[config.mk]
export PLATFORM = asap7
export DESIGN_NAME = strip_frame_sequencer
export DESIGN_NICKNAME = d
export VERILOG_FILES = /design/src/rtl/strip_frame_sequencer.sv
export SDC_FILE = /design/constraint.sdc
export NUM_CORES = 1
export LEC_CHECK = 0
export ABC_AREA = 1
export ABC_CLOCK_PERIOD_IN_PS = 790
export BUFFER_PORTS_ARGS = -buffer_cell BUFx2_ASAP7_75t_R
export CAP_MARGIN = 20
export CORE_MARGIN = 1
export CORE_UTILIZATION = 50
export CORNER = BC
export CTS_CLUSTER_DIAMETER = 15
export DETAILED_ROUTE_END_ITERATION = 10
export GPL_TIMING_DRIVEN = 0
export PLACE_DENSITY = 0.71
export SLEW_MARGIN = 20
export SYNTH_ARGS = -nofsm -noshare
export SYNTH_HDL_FRONTEND = slang
export SYNTH_SLANG_ARGS = --single-unit
[constraint.sdc]
# times in ps, capacitances in fF
create_clock -name clk_100 -period 790 [get_ports clk_100]
set_clock_uncertainty 5 [all_clocks]
set_input_delay 79 -clock clk_100 [delete_from_list [all_inputs] [get_ports clk_100]]
set_output_delay 79 -clock clk_100 [all_outputs]
set_load 5 [all_outputs]
[src/rtl/strip_frame_sequencer.sv]
// -----------------------------------------------------------------------------
// strip_frame_sequencer
//
// Frame-level controller for the 8-strip LED wall shift-register driver.
// For each LED and each of its 24 colour bits (G7..G0, R7..R0, B7..B0) it
// fetches an 8-bit slice (one bit per strip) from the frame store. It then
// plays the WS2812 bit as three phases of PHASE_CYC cycles each:
// all-high (0xFF), data (the slice) and all-low (0x00).
//
// Each phase byte is shifted MSB first into an external 8-bit shift
// register (ser_out / sr_clk) and latched with r_clk. A frame ends with a
// RESET_CYC-cycle gap that shifts and latches 0x00 and then holds all lines
// low.
//
// Optional build macro:
//   FRAME_REPEAT_EN - at the end of the gap, restart the frame from LED 0
//                     instead of returning to idle. The loop runs until
//                     Reset is asserted.
//
// Ports:
//   clk_100     in   100 MHz system clock
//   Reset       in   asynchronous active-low reset
//   start       in   single-cycle frame start request (ignored while busy)
//   num_leds    in   LEDs per strip; captured on an accepted start
//   pix_req     out  pixel slice request, held until pix_ack or deadline
//   pix_led     out  LED index of the request
//   pix_bit     out  bit sequence number 0..23 of the request
//   pix_ack     in   one-cycle acknowledge, pix_data valid alongside
//   pix_data    in   bit s = colour bit for strip s
//   ser_out     out  shift-register serial data
//   sr_clk      out  shift-register shift clock
//   r_clk       out  shift-register latch clock
//   busy        out  frame in progress
//   frame_done  out  one-cycle pulse at end of frame
//   underrun    out  sticky: a slice fetch missed its deadline
// -----------------------------------------------------------------------------
module strip_frame_sequencer #(
  parameter int LED_W     = 10,
  parameter int PHASE_CYC = 40,
  parameter int RESET_CYC = 6000
) (
  input  logic             clk_100,
  input  logic             Reset,
  input  logic             start,
  input  logic [LED_W-1:0] num_leds,
  output logic             pix_req,
  output logic [LED_W-1:0] pix_led,
  output logic [4:0]       pix_bit,
  input  logic             pix_ack,
  input  logic [7:0]       pix_data,
  output logic             ser_out,
  output logic             sr_clk,
  output logic             r_clk,
  output logic             busy,
  output logic             frame_done,
  output logic             underrun
);

  localparam int PC_MAX = (RESET_CYC > PHASE_CYC) ? RESET_CYC : PHASE_CYC;
  localparam int PC_W   = $clog2(PC_MAX);

  localparam logic [PC_W-1:0] PH_LAST  = PC_W'(PHASE_CYC - 1);
  localparam logic [PC_W-1:0] GAP_LAST = PC_W'(RESET_CYC - 1);
  localparam logic [PC_W-1:0] SHIFT_END = PC_W'(32);
  localparam logic [PC_W-1:0] LATCH_A  = PC_W'(33);
  localparam logic [PC_W-1:0] LATCH_B  = PC_W'(34);
  localparam logic [4:0]      LAST_BIT = 5'd23;

  typedef enum logic [2:0] {
    IDLE    = 3'd0,
    PH_HI   = 3'd1,
    PH_DATA = 3'd2,
    PH_LO   = 3'd3,
    GAP     = 3'd4
  } state_t;

  state_t           state_q, state_d;
  logic [PC_W-1:0]  pc_q, pc_d;
  logic [LED_W-1:0] led_q, led_d;
  logic [4:0]       bit_q, bit_d;
  logic [LED_W-1:0] num_q, num_d;
  logic [7:0]       data_q, data_d;
  logic             req_q, req_d;
  logic             und_q, und_d;
  logic             done_q, done_d;
  logic             ser_q, ser_d;
  logic             srclk_q, srclk_d;
  logic             rclk_q, rclk_d;
  logic             busy_q, busy_d;
  logic [7:0]       byte_d;

  // Sequencing, fetch handshake and frame control
  always_comb begin
    state_d = state_q;
    pc_d    = pc_q;
    led_d   = led_q;
    bit_d   = bit_q;
    num_d   = num_q;
    data_d  = data_q;
    req_d   = req_q;
    und_d   = und_q;
    done_d  = 1'b0;

    // An outstanding request ends on ack, or at the last PH_HI cycle.
    // A missed deadline plays the slice as all-zero and flags the underrun.
    if (req_q) begin
      if (pix_ack) begin
        req_d  = 1'b0;
        data_d = pix_data;
      end else if (state_q == PH_HI && pc_q == PH_LAST) begin
        req_d  = 1'b0;
        data_d = 8'h00;
        und_d  = 1'b1;
      end
    end

    case (state_q)
      IDLE: begin
        if (start && num_leds != '0) begin
          num_d   = num_leds;
          und_d   = 1'b0;
          state_d = PH_HI;
          pc_d    = '0;
          led_d   = '0;
          bit_d   = '0;
          req_d   = 1'b1;
        end
      end

      PH_HI, PH_DATA, PH_LO: begin
        if (pc_q == PH_LAST) begin
          pc_d = '0;
          if (state_q == PH_HI) begin
            state_d = PH_DATA;
          end else if (state_q == PH_DATA) begin
            state_d = PH_LO;
          end else if (bit_q != LAST_BIT) begin
            bit_d   = bit_q + 5'd1;
            state_d = PH_HI;
            req_d   = 1'b1;
          end else if (led_q != num_q - LED_W'(1)) begin
            led_d   = led_q + LED_W'(1);
            bit_d   = '0;
            state_d = PH_HI;
            req_d   = 1'b1;
          end else begin
            state_d = GAP;
          end
        end else begin
          pc_d = pc_q + PC_W'(1);
        end
      end

      GAP: begin
        if (pc_q == GAP_LAST) begin
          pc_d   = '0;
          done_d = 1'b1;
`ifdef FRAME_REPEAT_EN
          state_d = PH_HI;
          led_d   = '0;
          bit_d   = '0;
          req_d   = 1'b1;
`else
          state_d = IDLE;
`endif
        end else begin
          pc_d = pc_q + PC_W'(1);
        end
      end

      default: state_d = IDLE;
    endcase
  end

  // Line decode from the next state, so that the external clocks come
  // straight from flops (glitch-free) and stay aligned with state_q/pc_q.
  always_comb begin
    byte_d  = 8'h00;
    ser_d   = 1'b0;
    srclk_d = 1'b0;
    rclk_d  = 1'b0;
    busy_d  = (state_d != IDLE);
    case (state_d)
      PH_HI:   byte_d = 8'hFF;
      PH_DATA: byte_d = data_d;
      default: byte_d = 8'h00;
    endcase
    if (state_d != IDLE) begin
      if (pc_d < SHIFT_END) begin
        // Four cycles per bit, MSB first: ~pc[4:2] == 7-k.
        // The shift clock is high in the last two cycles of each bit.
        ser_d   = byte_d[~pc_d[4:2]];
        srclk_d = pc_d[1];
      end
      rclk_d = (pc_d == LATCH_A) || (pc_d == LATCH_B);
    end
  end

  always_ff @(posedge clk_100 or negedge Reset) begin
    if (!Reset) begin
      state_q <= IDLE;
      pc_q    <= '0;
      led_q   <= '0;
      bit_q   <= '0;
      num_q   <= '0;
      data_q  <= '0;
      req_q   <= 1'b0;
      und_q   <= 1'b0;
      done_q  <= 1'b0;
      ser_q   <= 1'b0;
      srclk_q <= 1'b0;
      rclk_q  <= 1'b0;
      busy_q  <= 1'b0;
    end else begin
      state_q <= state_d;
      pc_q    <= pc_d;
      led_q   <= led_d;
      bit_q   <= bit_d;
      num_q   <= num_d;
      data_q  <= data_d;
      req_q   <= req_d;
      und_q   <= und_d;
      done_q  <= done_d;
      ser_q   <= ser_d;
      srclk_q <= srclk_d;
      rclk_q  <= rclk_d;
      busy_q  <= busy_d;
    end
  end

  assign pix_req    = req_q;
  assign pix_led    = led_q;
  assign pix_bit    = bit_q;
  assign ser_out    = ser_q;
  assign sr_clk     = srclk_q;
  assign r_clk      = rclk_q;
  assign busy       = busy_q;
  assign frame_done = done_q;
  assign underrun   = und_q;

endmodule

* Word level (Yosys, flattened, before mapping)
Index checks and enable logic that the tools add are counted.
Word-level totals: register bits 56, bits of input ports 22, output and inout bits 22, logic and storage cells 104
Operators by class: add/sub/neg operators 4, magnitude comparators 2, eq/ne operators 19, muxes and demuxes 54, bitwise logic cells 1, reductions and logical operators 11
Operator list (number):
- 10-bit two-way mux | 6
- 13-bit by 6-bit equality test with 1-bit output, second input constant | 3
- 13-bit two-way mux | 3
- 13-bit one-hot mux with 3 select lines | 1
- 5-bit two-way mux | 6
- 8-bit two-way mux | 3
- 1-bit two-way mux | 22
- 3-bit two-way mux | 7
- 10-bit one-hot mux with 2 select lines | 1
- 8-bit one-hot mux with 2 select lines | 1
- 13-bit by 1-bit adder with 13-bit output, second input constant | 1
- 13-bit equality test, second input constant | 1
- 13-bit by 6-bit < comparator with 1-bit output, second input constant | 1
- 2-bit != test, second input constant | 6
- 10-bit by 1-bit adder with 10-bit output, second input constant | 1
- 10-bit != test | 1
- 5-bit one-hot mux with 2 select lines | 1
- 10-bit nonzero test | 1
- 10-bit by 1-bit subtractor with 10-bit output, second input constant | 1
- 3-bit by 2-bit equality test with 1-bit output, second input constant | 3
- 3-bit one-hot mux with 3 select lines | 1
- 7-bit AND reduction | 1
- 3-bit by 1-bit equality test with 1-bit output, second input constant | 2
- 6-bit AND reduction | 1
- other kinds (15) | 16

* Depth between registers and ports, before layout
Gate-level depths: netlist (run 1).
depth after elaboration 14, gate-level depth with buffers 15, gate-level depth less buffers 14

* Least setup slack after synthesis (run 1)
No wires, ideal clock.
kind input-to-reg, start input port num_leds[0], end register ser_q (netlist: ser_out), library setup time 14.9 ps, data arrival time 260.7 ps, data required time 770.1 ps, path slack 509.4 ps, cell stages on the path 14, path buffers 0, path through NOR2x1 > NAND3x1 > INVx1 > AOI21x1 > OAI21x1 > NAND2x1 > NAND2x1 > INVx2 > NOR2x1 > NOR2x1 > OAI21x1 > NAND2x1 > AOI21x1 > NOR2x2
Between the ends: elaborated cells between the ends (all ways) 16, those cells by class 1 x order compare; 2 x eq/ne; 9 x mux; 1 x bitwise; 3 x reduce/logical
RTL lines:
- start, declared | line 45 | input logic [LED_W-1:0] num_leds,
- 10-bit nonzero test (*) | line 119 | if (start && num_leds != '0) begin
- 1-bit logical AND (*) | line 119
- 13-bit two-way mux (*) | line 119
- 13-bit one-hot mux with 3 select lines (*) | line 117 | case (state_q)
- via pc_d[2] | line 78 | logic [PC_W-1:0] pc_q, pc_d;
- branches (longest 3 deep; another with 13-bit by 6-bit < comparator with 1-bit output)
- 1-bit two-way mux (*) | line 189 | if (pc_d < SHIFT_END) begin
- 1-bit two-way mux (*) | line 188 | if (state_d != IDLE) begin
- via ser_d | line 86 | logic ser_q, ser_d;
- end signal, assigned | line 224 | ser_q <= ser_d;
- end, declared | line 86
Mark *: on every way through the listed nets, which the timed path passes. The select of a mux whose other input is x is not followed. A chain may end at the register's enable or synchronous reset.

* Worst setup path in the final report (run 1)
start register num_q[3], end register led_q[4] (netlist: pix_led[4])
Between the ends: cells in the longest elaborated chain, start to end 4
RTL lines:
- start, declared | line 81 | logic [LED_W-1:0] num_q, num_d;
- start signal, assigned | line 219 | num_q <= num_d;
- 10-bit by 1-bit subtractor with 10-bit output | line 141 | end else if (led_q != num_q - LED_W'(1)) begin
- 10-bit != test | line 141
- 2-bit != test (no line)
- 7-bit AND reduction (no line)
- end signal, assigned | line 217 | led_q <= led_d;
- end, declared | line 79 | logic [LED_W-1:0] led_q, led_d;
Every way passes these cells.

==> impl_metrics.env, run 1 <==
export IMPL_p_clk_share_pct=34.8
export IMPL_clock_sink_total=56
export IMPL_cts_root_buf="BUFx4"
export IMPL_power_static_leakage_nw=36.5
export IMPL_startpoint="num_q[3]"
export IMPL_tritoncts_clock_tree="done"
export IMPL_whs_endpoint="data_q[4]"
export IMPL_globalplace_congestion=0.561
export IMPL_power_density_nw_per_um2=2410
export IMPL_nFillCells=656
export IMPL_detailed_placement_hpwl_um=828
export IMPL_crit_fanout=6
export IMPL_synthDistinctLibCells=38
export IMPL_final_net_count=574
export IMPL_crit_type="flip-flop to flip-flop"
export IMPL_hold_violations=0
export IMPL_post_synth_cell_area_avg_um2=0.130
export IMPL_most_common_layout_cells="81 x INVx1, 57 x NOR2x1, 56 x DFFASRHQNx1, 56 x TIEHIx1, 52 x NAND2x1"
export IMPL_min_period_ps=309
export IMPL_clk_transition_reported_paths_ps=25
export IMPL_crit_required_ps=819
export IMPL_die_h_um=12.8
export IMPL_grt_ovfl_total=0
export IMPL_grt_pass1_wl_um=1700
export IMPL_gr_usage_all_layers_pct=7.97
export IMPL_maximum_number_of_pins_on_one_net_before_global_route_repair=57
export IMPL_power_switching_w=0.0000556
export IMPL_route_final_wire_length_um=1020
export IMPL_postCtsSetupBuffers=0
export IMPL_slew_headroom_pct=40.0
export IMPL_achievable_frequency_mhz=3240
export IMPL_io_pins=44
export IMPL_grt_most_used_layer="M3"
export IMPL_hp_class="flip-flop to flip-flop"
export IMPL_ir_drop_uv=962
export IMPL_power_share_sequential_pct=50.2
export IMPL_clkLatencyLatePin_ps=48
export IMPL_routed_wire_length_per_instance_um=1.62
export IMPL_arrival_ps=338
export IMPL_dieWidth_um=12.8
export IMPL_synth_sequential_area_ratio_pct=36.5
export IMPL_layout_cells_most_common="INVx1"
export IMPL_min_path_cells=1
export IMPL_m3_usage_pct=18.1
export IMPL_max_clock_path_buffers=2
export IMPL_h_tree_depth=2
export IMPL_synthesis_area_um2=58.2
export IMPL_grt_m2_usage_pct=17.0
export IMPL_core_area_um2=113
export IMPL_routed_via_count=3917
export IMPL_antennaDiodeCount=0
export IMPL_num_rows=39
export IMPL_fin_worst_hold_slack_ps=31.4
export IMPL_synth_seq_cells=56
export IMPL_sw_share_pct=34.5
export IMPL_tritoncts_buffer_count=5
export IMPL_internal_power_w=0.000105
export IMPL_drt_drc_violations_left=0
export IMPL_finalSetupViolCount=0
export IMPL_first_global_vias=3800
export IMPL_outcome="finished, final reports clean"
export IMPL_synthCells=447
export IMPL_worst_hold_startpoint="data_q[4]"
export IMPL_die_outline_area_um2=164
export IMPL_io_buffer_count=43
export IMPL_post_route_cells_drive_above_1_share_pct=20.8
export IMPL_endpoint_kind="flip-flop"
export IMPL_synthesis_yosys_warnings=1
export IMPL_drv_slew=0
export IMPL_share_comb_of_total_power_pct=15.0
export IMPL_m4_grt_util_pct=1.70
export IMPL_via_density_per_instance=6.21
export IMPL_rsz_0062_raised_after_global_routing="false"
export IMPL_drv_cap=0
export IMPL_antenna_left=0
export IMPL_starting_density_of_the_core_pct=51.4
export IMPL_detailedRoute_firstIterationViolations=76
export IMPL_cts_repair_resized=0
export IMPL_timing_rr_start="num_q[3]"
export IMPL_final_setup_tns_ps=0
export IMPL_r2r_end="pix_led[4]"
export IMPL_tightestPinTransition_ps=192
export IMPL_area_growth_synth_to_final_pct=14.8
export IMPL_synth_top_flop_cell="DFFASRHQNx1"
export IMPL_cts_hold_fix_buffers=0
export IMPL_layout_worst_path_cycle_share_pct=39.1
export IMPL_async_reset_ff_share_pct=100
export IMPL_kind_of_start_point_of_the_critical_path="flip-flop"
export IMPL_r2r_setup_slack_ps=481
export IMPL_dr_pass1_iters=4
export IMPL_ff2ff_path_depth=13
## worst max-delay path by stage
| stage | endpoint | slack (ps) | depth (start not counted) |
|---|---|---|---|
| CTS | pix_led[4] | 480 | 13 |
| detailed placement | ser_out | 472 | 15 |
| floorplan | ser_out | 509 | 14 |
| global route | pix_led[4] | 468 | 13 |
| global placement | ser_out | 473 | 15 |
| finish | pix_led[4] | 481 | 13 |
## kinds of logic after synthesis
kind of cell / count (synthesis) / share of synthesized area [%]
AOI/OAI and AO/OA: 98 / 19.0
xor gates and xnor gates: 18 / 5.01
buffers and inverters: 93 / 7.79
DFF: 56 / 36.5
other: 1 / 0.0751
and+or+nand+nor: 181 / 31.7
## flip-flops by register name, summed over array words and instances (netlist names)
signal and cells:
num_q 10, pix_led 10, frame_done 1, underrun 1, data_q 8, sr_clk 1, busy 1, ser_out 1
r_clk 1, pix_req 1, pix_bit 5, state_q 3, pc_q 13
## cells in the mapped netlist, types with 3 or more instances
master / instances / area share, %
XNOR2x2: 3 / 0.83
AND2x2: 13 / 2.0
NOR2x1: 57 / 8.6
XOR2x2: 13 / 3.6
NAND3x1: 11 / 3.0
AO21x1: 22 / 3.3
NOR3x1: 5 / 1.4
OAI21x1: 33 / 6.6
INVx2: 3 / 0.30
NOR2x2: 9 / 2.3
AND3x1: 18 / 2.7
INVx1: 81 / 6.1
OA21x2: 5 / 0.88
DFFASRHQNx1: 56 / 36
OAI22x1: 8 / 2.0
NAND2x1: 52 / 7.8
AOI21x1: 24 / 4.8
BUFx2: 3 / 0.38
## metrics by stage
step	setup slack [ps]	total power [W]	cell area [um2]	instances	utilization [%]
after floorplan	509	0.000101	60.6	502	-
after global placement	473	0.000107	66.0	623	58.4
after detailed placement	472	0.000107	66.0	623	58.4
after CTS	480	0.000162	66.8	631	59.1
after global routing	468	0.000166	66.8	631	59.1
final	481	0.000161	66.8	631	59.1
## worst max-delay path, stage by stage (launching register included)
cell and delay, ps:
DFFASRHQNx1 59, NAND2x1 27, NOR2x1 28, NAND3x2 19, NOR2x1 14, XNOR2x1 17, NAND2x1 15, NOR2x1 13
NAND2x1 16, OAI21x1 20, INVx2 20, NAND2x1 12, XOR2x2 22, NOR2x1 7
## power groups by stage
stage	Clock (W)	Sequential [W]	Combinational [W]
after global placement	0	0.0000832	0.0000239
after floorplan	0	0.0000829	0.0000178
after global routing	0.0000598	0.0000810	0.0000255
after CTS	0.0000571	0.0000808	0.0000242
final	0.0000560	0.0000808	0.0000241
after detailed placement	0	0.0000833	0.0000241
## final cells by class
type	count	area (um2)	share of cell area, %
multi-input combinational	297	32.4	48.5
tap	78	2.27	3.40
tie	56	2.45	3.67
timing repair buffer	43	3.13	4.69
clock buffer	5	0.510	0.764
inverter	86	3.88	5.80
clock inverter	3	0.277	0.415
sequential	56	21.2	31.8
buffer	7	0.656	0.982
## layer usage
layer | routed length (um) | up-vias
M3 | 566 | 140
M6 | 0 | 0
M1 | - | 1560
M5 | 24 | 0
M2 | 373 | 2186
M7 | 0 | -
M4 | 59 | 31
Note: power is estimated with default switching activity, not from simulation.
==> inputs of run 2 (changes only) <==
Settings changed: ABC_CLOCK_PERIOD_IN_PS 790 to 286.
Clock period 790 ps to 286 ps, I/O delays scaled along.
==> run 2 against run 1 <==
  * Fmax up 11%
  * Register-to-register slack got worse by 470 ps
  * Sequential share of layout area is 2.0 points lower
  * Combinational power grew to 3.4 times the previous value
  * Worst hold slack worse by 29 ps
  * Clock power grew to 2.8 times the previous value
  * Power grew to 2.8 times the previous value
  * Wire length is 4.5% higher
  * Critical endpoint is now ser_out
==> impl_metrics.env, run 2 (same netlist as run 1, synthesis figures left out) <==
export IMPL_startpoint="pc_q[4]"
export IMPL_area_growth_synth_to_final_pct=22.6
export IMPL_placed_instances=623
export IMPL_timing_critical_path_cells="INVx2 -> NOR2x2 -> NAND2x2 -> NOR2x2 -> AOI21x1 -> NOR2x2 -> BUFx6f -> OAI22x1 -> NOR3x2 -> NAND3x1 -> NOR2x1 -> OAI21x1 -> NOR2x2"
export IMPL_power_static_leakage_nw=40.8
export IMPL_gr_usage_all_layers_pct=8.22
export IMPL_final_net_count=627
export IMPL_routed_via_count=4134
export IMPL_crit_type="flip-flop to flip-flop"
export IMPL_antennaDiodeCount=0
export IMPL_io_pins=44
export IMPL_max_clock_path_buffers=2
export IMPL_ir_drop_uv=2680
export IMPL_clk_transition_reported_paths_ps=26
export IMPL_io_buffer_count=43
export IMPL_outcome="finished, final reports clean"
export IMPL_core_area_um2=113
export IMPL_achievable_frequency_mhz=3580
export IMPL_h_tree_depth=2
export IMPL_grt_pass1_wl_um=1760
export IMPL_hp_class="primary input to flip-flop"
export IMPL_clock_sink_total=56
export IMPL_arrival_ps=320
export IMPL_via_density_per_instance=6.04
export IMPL_tritoncts_clock_tree="done"
export IMPL_cts_root_buf="BUFx4"
export IMPL_detailedRoute_firstIterationViolations=62
export IMPL_route_final_wire_length_um=1070
export IMPL_crit_path_max_incr_delay_ps=58
export IMPL_endpoint_kind="flip-flop"
export IMPL_routed_wire_length_per_instance_um=1.56
export IMPL_largest_register_ff_count=13
export IMPL_detailed_placement_hpwl_um=828
export IMPL_dr_pass1_iters=4
export IMPL_dieWidth_um=12.8
export IMPL_slew_headroom_pct=41.7
export IMPL_tritoncts_buffer_count=5
export IMPL_crit_path_leading_delay_family="simple AND/OR/NAND/NOR gates"
export IMPL_kind_of_start_point_of_the_critical_path="flip-flop"
export IMPL_power_density_nw_per_um2=6420
export IMPL_post_route_cells_drive_above_1_share_pct=28.2
export IMPL_maximum_number_of_pins_on_one_net_before_global_route_repair=57
export IMPL_die_h_um=12.8
export IMPL_drv_slew=0
export IMPL_first_global_vias=3935
export IMPL_layout_cells_most_common="INVx1"
export IMPL_num_rows=39
export IMPL_drv_cap=0
export IMPL_most_common_layout_cells="80 x INVx1, 72 x BUFx2, 56 x NOR2x1, 56 x DFFASRHQNx1, 56 x TIEHIx1"
export IMPL_hold_violations=0
export IMPL_nFillCells=647
export IMPL_layout_worst_path_cycle_share_pct=97.5
export IMPL_tightestPinTransition_ps=187
export IMPL_clkLatencyLatePin_ps=47
export IMPL_timing_rr_start="pc_q[4]"
export IMPL_die_outline_area_um2=164
export IMPL_timing_critical_path_slowest_stage_cell="DFFASRHQNx1"
export IMPL_grt_ovfl_total=0
export IMPL_post_layout_instance_count_excluding_filler_cells=684
export IMPL_crit_fanout=6
export IMPL_finalCoreUtilization_pct=63.1
export IMPL_antenna_left=0
export IMPL_starting_density_of_the_core_pct=51.4
export IMPL_registers_top_by_ff_count="pc_q"
export IMPL_crit_required_ps=327
export IMPL_min_period_ps=279
export IMPL_rsz_0062_raised_after_global_routing="true"
export IMPL_fin_worst_hold_slack_ps=2.72
export IMPL_worst_hold_startpoint="num_leds[8]"
export IMPL_cp_num_buf_inv=2
export IMPL_cpMostUsedCell="NOR2x2"
export IMPL_finalSetupViolCount=0
export IMPL_globalplace_congestion=0.561
export IMPL_drt_drc_violations_left=0
run 2: power by group:
group | switching, W | internal, W
Sequential | 0.00000636 | 0.000216
Clock | 0.000104 | 0.0000506
Combinational | 0.0000464 | 0.0000344
Total | 0.000157 | 0.000301
run 2: worst register-to-register path: stages, from the launching register on:
cell and delay, ps:
DFFASRHQNx1 58, INVx2 16, NOR2x2 13, NAND2x2 15
NOR2x2 9, AOI21x1 27, NOR2x2 29, BUFx6f 21
OAI22x1 20, NOR3x2 19, NAND3x1 18, NOR2x1 12
OAI21x1 10, NOR2x2 9
run 2: final cells by class:
type | instances | area, um2 | area share (%)
clock inverters | 3 | 0.277 | 0.388
well taps | 78 | 2.27 | 3.19
tie cells | 56 | 2.45 | 3.43
flip-flops and latches | 56 | 21.2 | 29.8
inverters | 86 | 3.89 | 5.46
clock buffers | 5 | 0.510 | 0.715
plain buffers | 7 | 0.744 | 1.04
multi-input cells | 297 | 32.5 | 45.6
repair buffers | 96 | 7.45 | 10.4
run 2: worst paths after layout:
kind | cells past startpoint | end | slack, ps
max | 13 | ser_out | 7
min | 3 | num_q[8] | 3
max reg2reg | 13 | ser_out | 7
min reg2reg | 1 | data_q[4] | 31
max in group asynchronous | 1 | underrun | 229
min in group asynchronous | 1 | pc_q[6] | 13
run 2: per-layer routing:
layer	wire (um)	vias to the layer above	track usage (%)
M5	24	0	1.73
M7	0	-	0
M4	67	35	1.65
M3	592	158	18.8
M1	-	1664	-
M2	385	2277	17.5
M6	0	0	0
run 2: per-stage QoR:
stage                     setup TNS [ps]  power [W]  setup WS, ps  cell area (um2)
after floorplan                        0   0.000278          6.76             60.6
after global placement             -63.5   0.000296         -18.5             66.0
after detailed placement           -81.3   0.000297         -21.6             66.0
after CTS                              0   0.000457         0.781             69.6
after global routing               -10.2   0.000473         -3.77             71.4
final                                  0   0.000458          7.01             71.4
run 2: what timing repair did:
item,4_1_cts,5_1_grt
setup buffers,14,13
pin swaps,2,15
resized for setup,0,5
endpoints found under the hold margin,18,4
hold buffers,22,4
setup endpoints to repair,9,8
==> inputs of run 3 (changes only) <==
Settings changed: CORE_ASPECT_RATIO set to 0.6, GPL_TIMING_DRIVEN 0 to unset.
==> run 3 against run 2 <==
  * Register-to-register slack better by 3 ps
  * Combinational power is 6.4% lower
  * Die area is 0.87% higher
  * Worst setup slack better by 3.0 ps
  * Sequential cell count stayed put
  * Count of clock-buffer cells in the layout is 2 higher
  * Core utilization is 0.71 points lower
  * Via count is 0.53% higher
  * First-iteration DRC count is 40% higher
  * Global-route usage is 0.44 points higher
  * Power is 1.0% higher
  * Critical path type unchanged
  * Largest power group unchanged
==> impl_metrics.env, run 3 (same netlist as run 1, synthesis figures left out) <==
export IMPL_outcome="finished, final reports clean"
export IMPL_achievable_frequency_mhz=3620
export IMPL_largest_register_ff_count=13
export IMPL_tightestPinTransition_ps=147
export IMPL_kind_of_start_point_of_the_critical_path="flip-flop"
export IMPL_timing_rr_start="num_q[2]"
export IMPL_min_period_ps=276
export IMPL_multi_input_gate_area_um2=32.5
export IMPL_grt_pass1_wl_um=1860
export IMPL_dieWidth_um=15.9
export IMPL_fin_total_pwr_w=0.000463
export IMPL_ff2ff_path_depth=13
export IMPL_drv_slew=0
export IMPL_clkLatencyLatePin_ps=45
export IMPL_finalWorstSetupSlack_ps=10.0
export IMPL_crit_path_max_incr_delay_ps=54
export IMPL_cts_root_buf="BUFx4"
export IMPL_first_global_vias=3778
export IMPL_hp_class="primary input to flip-flop"
export IMPL_route_final_wire_length_um=1110
export IMPL_top_layer_used="M5"
export IMPL_dp_worst_setup_slack_ps=4.05
export IMPL_m3_length_um=460
export IMPL_post_route_cells_drive_above_1_share_pct=26.7
export IMPL_clock_sink_total=56
export IMPL_antenna_left=0
export IMPL_r2r_setup_slack_ps=10
export IMPL_whs_endpoint="data_q[2]"
export IMPL_tritoncts_clock_tree="done"
export IMPL_timing_critical_path_cells="INVx1 -> NOR2x2 -> NAND3x2 -> NOR2x1 -> XNOR2x1 -> NAND2x1 -> NOR2x1 -> NAND2x1 -> OAI21x1 -> INVx2 -> NAND2x1 -> XOR2x2 -> NOR2x1"
export IMPL_power_static_leakage_nw=40.6
export IMPL_most_common_layout_cells="81 x INVx1, 61 x BUFx2, 57 x NOR2x1, 56 x DFFASRHQNx1, 56 x TIEHIx1"
export IMPL_fin_worst_hold_slack_ps=1.78
export IMPL_finalSetupViolCount=0
export IMPL_gr_usage_all_layers_pct=8.66
export IMPL_detailed_placement_hpwl_um=899
export IMPL_antennaDiodeCount=0
export IMPL_finalCoreUtilization_pct=62.3
export IMPL_crit_type="flip-flop to flip-flop"
export IMPL_crit_required_ps=313
export IMPL_cp_num_buf_inv=2
export IMPL_routed_via_count=4156
export IMPL_nFillCells=616
export IMPL_r2r_end="pix_led[4]"
export IMPL_final_net_count=618
export IMPL_arrival_ps=303
export IMPL_slew_headroom_pct=54.2
export IMPL_grt_ovfl_total=0
export IMPL_die_h_um=10.4
export IMPL_io_pins=44
export IMPL_routed_wire_length_per_instance_um=1.69
export IMPL_ir_drop_uv=3160
export IMPL_dpl_cell_area_um2=66.9
export IMPL_power_density_nw_per_um2=6610
export IMPL_routedLengthm2_um=502
export IMPL_num_rows=30
export IMPL_hold_violations=0
export IMPL_drt_drc_violations_left=0
export IMPL_registers_top_by_ff_count="pc_q"
export IMPL_min_path_cells=4
export IMPL_route_m4_wl_um=131
export IMPL_worst_path_stages=13
export IMPL_io_buffer_count=43
export IMPL_layout_worst_path_cycle_share_pct=96.5
export IMPL_timing_critical_path_slowest_stage_cell="DFFASRHQNx1"
export IMPL_worst_hold_startpoint="pix_data[2]"
export IMPL_maximum_number_of_pins_on_one_net_before_global_route_repair=57
export IMPL_endpoint_kind="flip-flop"
export IMPL_via_density_per_instance=6.34
export IMPL_starting_density_of_the_core_pct=51.8
export IMPL_startpoint="num_q[2]"
export IMPL_die_outline_area_um2=165
export IMPL_post_route_cell_area_um2=70.1
export IMPL_crit_path_leading_delay_family="simple AND/OR/NAND/NOR gates"
export IMPL_dr_pass1_iters=4
export IMPL_layout_cells_most_common="INVx1"
export IMPL_tritoncts_buffer_count=5
export IMPL_max_clock_path_buffers=2
export IMPL_detailedRoute_firstIterationViolations=87
export IMPL_sequential_cell_area_um2=21.2
export IMPL_drv_cap=0
export IMPL_h_tree_depth=2
export IMPL_clk_transition_reported_paths_ps=22
export IMPL_area_growth_synth_to_final_pct=20.4
export IMPL_globalplace_congestion=0.596
export IMPL_core_area_um2=112
export IMPL_crit_fanout=6
==> run 3: cell count changes in the layout (fill, tap and decap cells not counted) <==
| cell | delta |
|---|---|
| NOR2x1 | +1 |
| INVx5 | -2 |
| BUFx6f | -2 |
| BUFx8 | +2 |
| INVx3 | -1 |
| INVx2 | -1 |
| BUFx3 | +4 |
| INVx1 | +1 |
| BUFx2 | -11 |
| NOR2x2 | -1 |
==> run 3: worst max path at each step <==
| stage | slack, ps | end |
|---|---|---|
| after floorplan | 7 | pix_led[4] |
| after global placement | 7 | r_clk |
| after detailed placement | 4 | pix_led[4] |
| after CTS | 0.9 | pix_led[4] |
| after global routing | -1 | pix_led[4] |
| final | 10 | pix_led[4] |
==> run 3: per-layer routing <==
layer,vias to the layer above,track usage [%]
M2,2241,25.1
M7,-,0
M1,1647,-
M4,20,2.89
M3,248,13.9
M5,0,1.17
M6,0,0
==> run 3: where the power goes <==
group	switching, W	internal (W)
Clock	0.0000897	0.0000738
Sequential	0.00000783	0.000216
Combinational	0.0000447	0.0000309
==> run 3: worst register-to-register path: stages (launching register included) <==
cell and delay [ps]:
DFFASRHQNx1 54, INVx1 21, NOR2x2 21, NAND3x2 23
NOR2x1 14, XNOR2x1 17, NAND2x1 15, NOR2x1 12
NAND2x1 16, OAI21x1 13, INVx2 14, NAND2x1 12
XOR2x2 21, NOR2x1 7
==> run 3: stage by stage <==
stage / TNS (ps) / std cells
2_1_floorplan: 0 / 502
3_3_place_gp: 0 / 621
3_5_place_dp: 0 / 621
4_1_cts: 0 / 646
5_1_grt: -1.25 / 656
6_report: 0 / 656
==> run 3: cell type report <==
class                      count  share of cell area (%)
inverter                      86                    5.53
sequential                    56                    30.3
tap                           60                    2.50
timing repair buffer          94                    10.6
multi-input combinational    297                    46.3
clock buffer                   7                    1.23
tie                           56                    3.49
==> run 3: timing repair <==
action,4_1_cts,5_1_grt
hold buffers,18,0
resized for setup,0,1
endpoints found under the setup margin,0,10
setup buffers,0,10
hold endpoints to repair,18,0
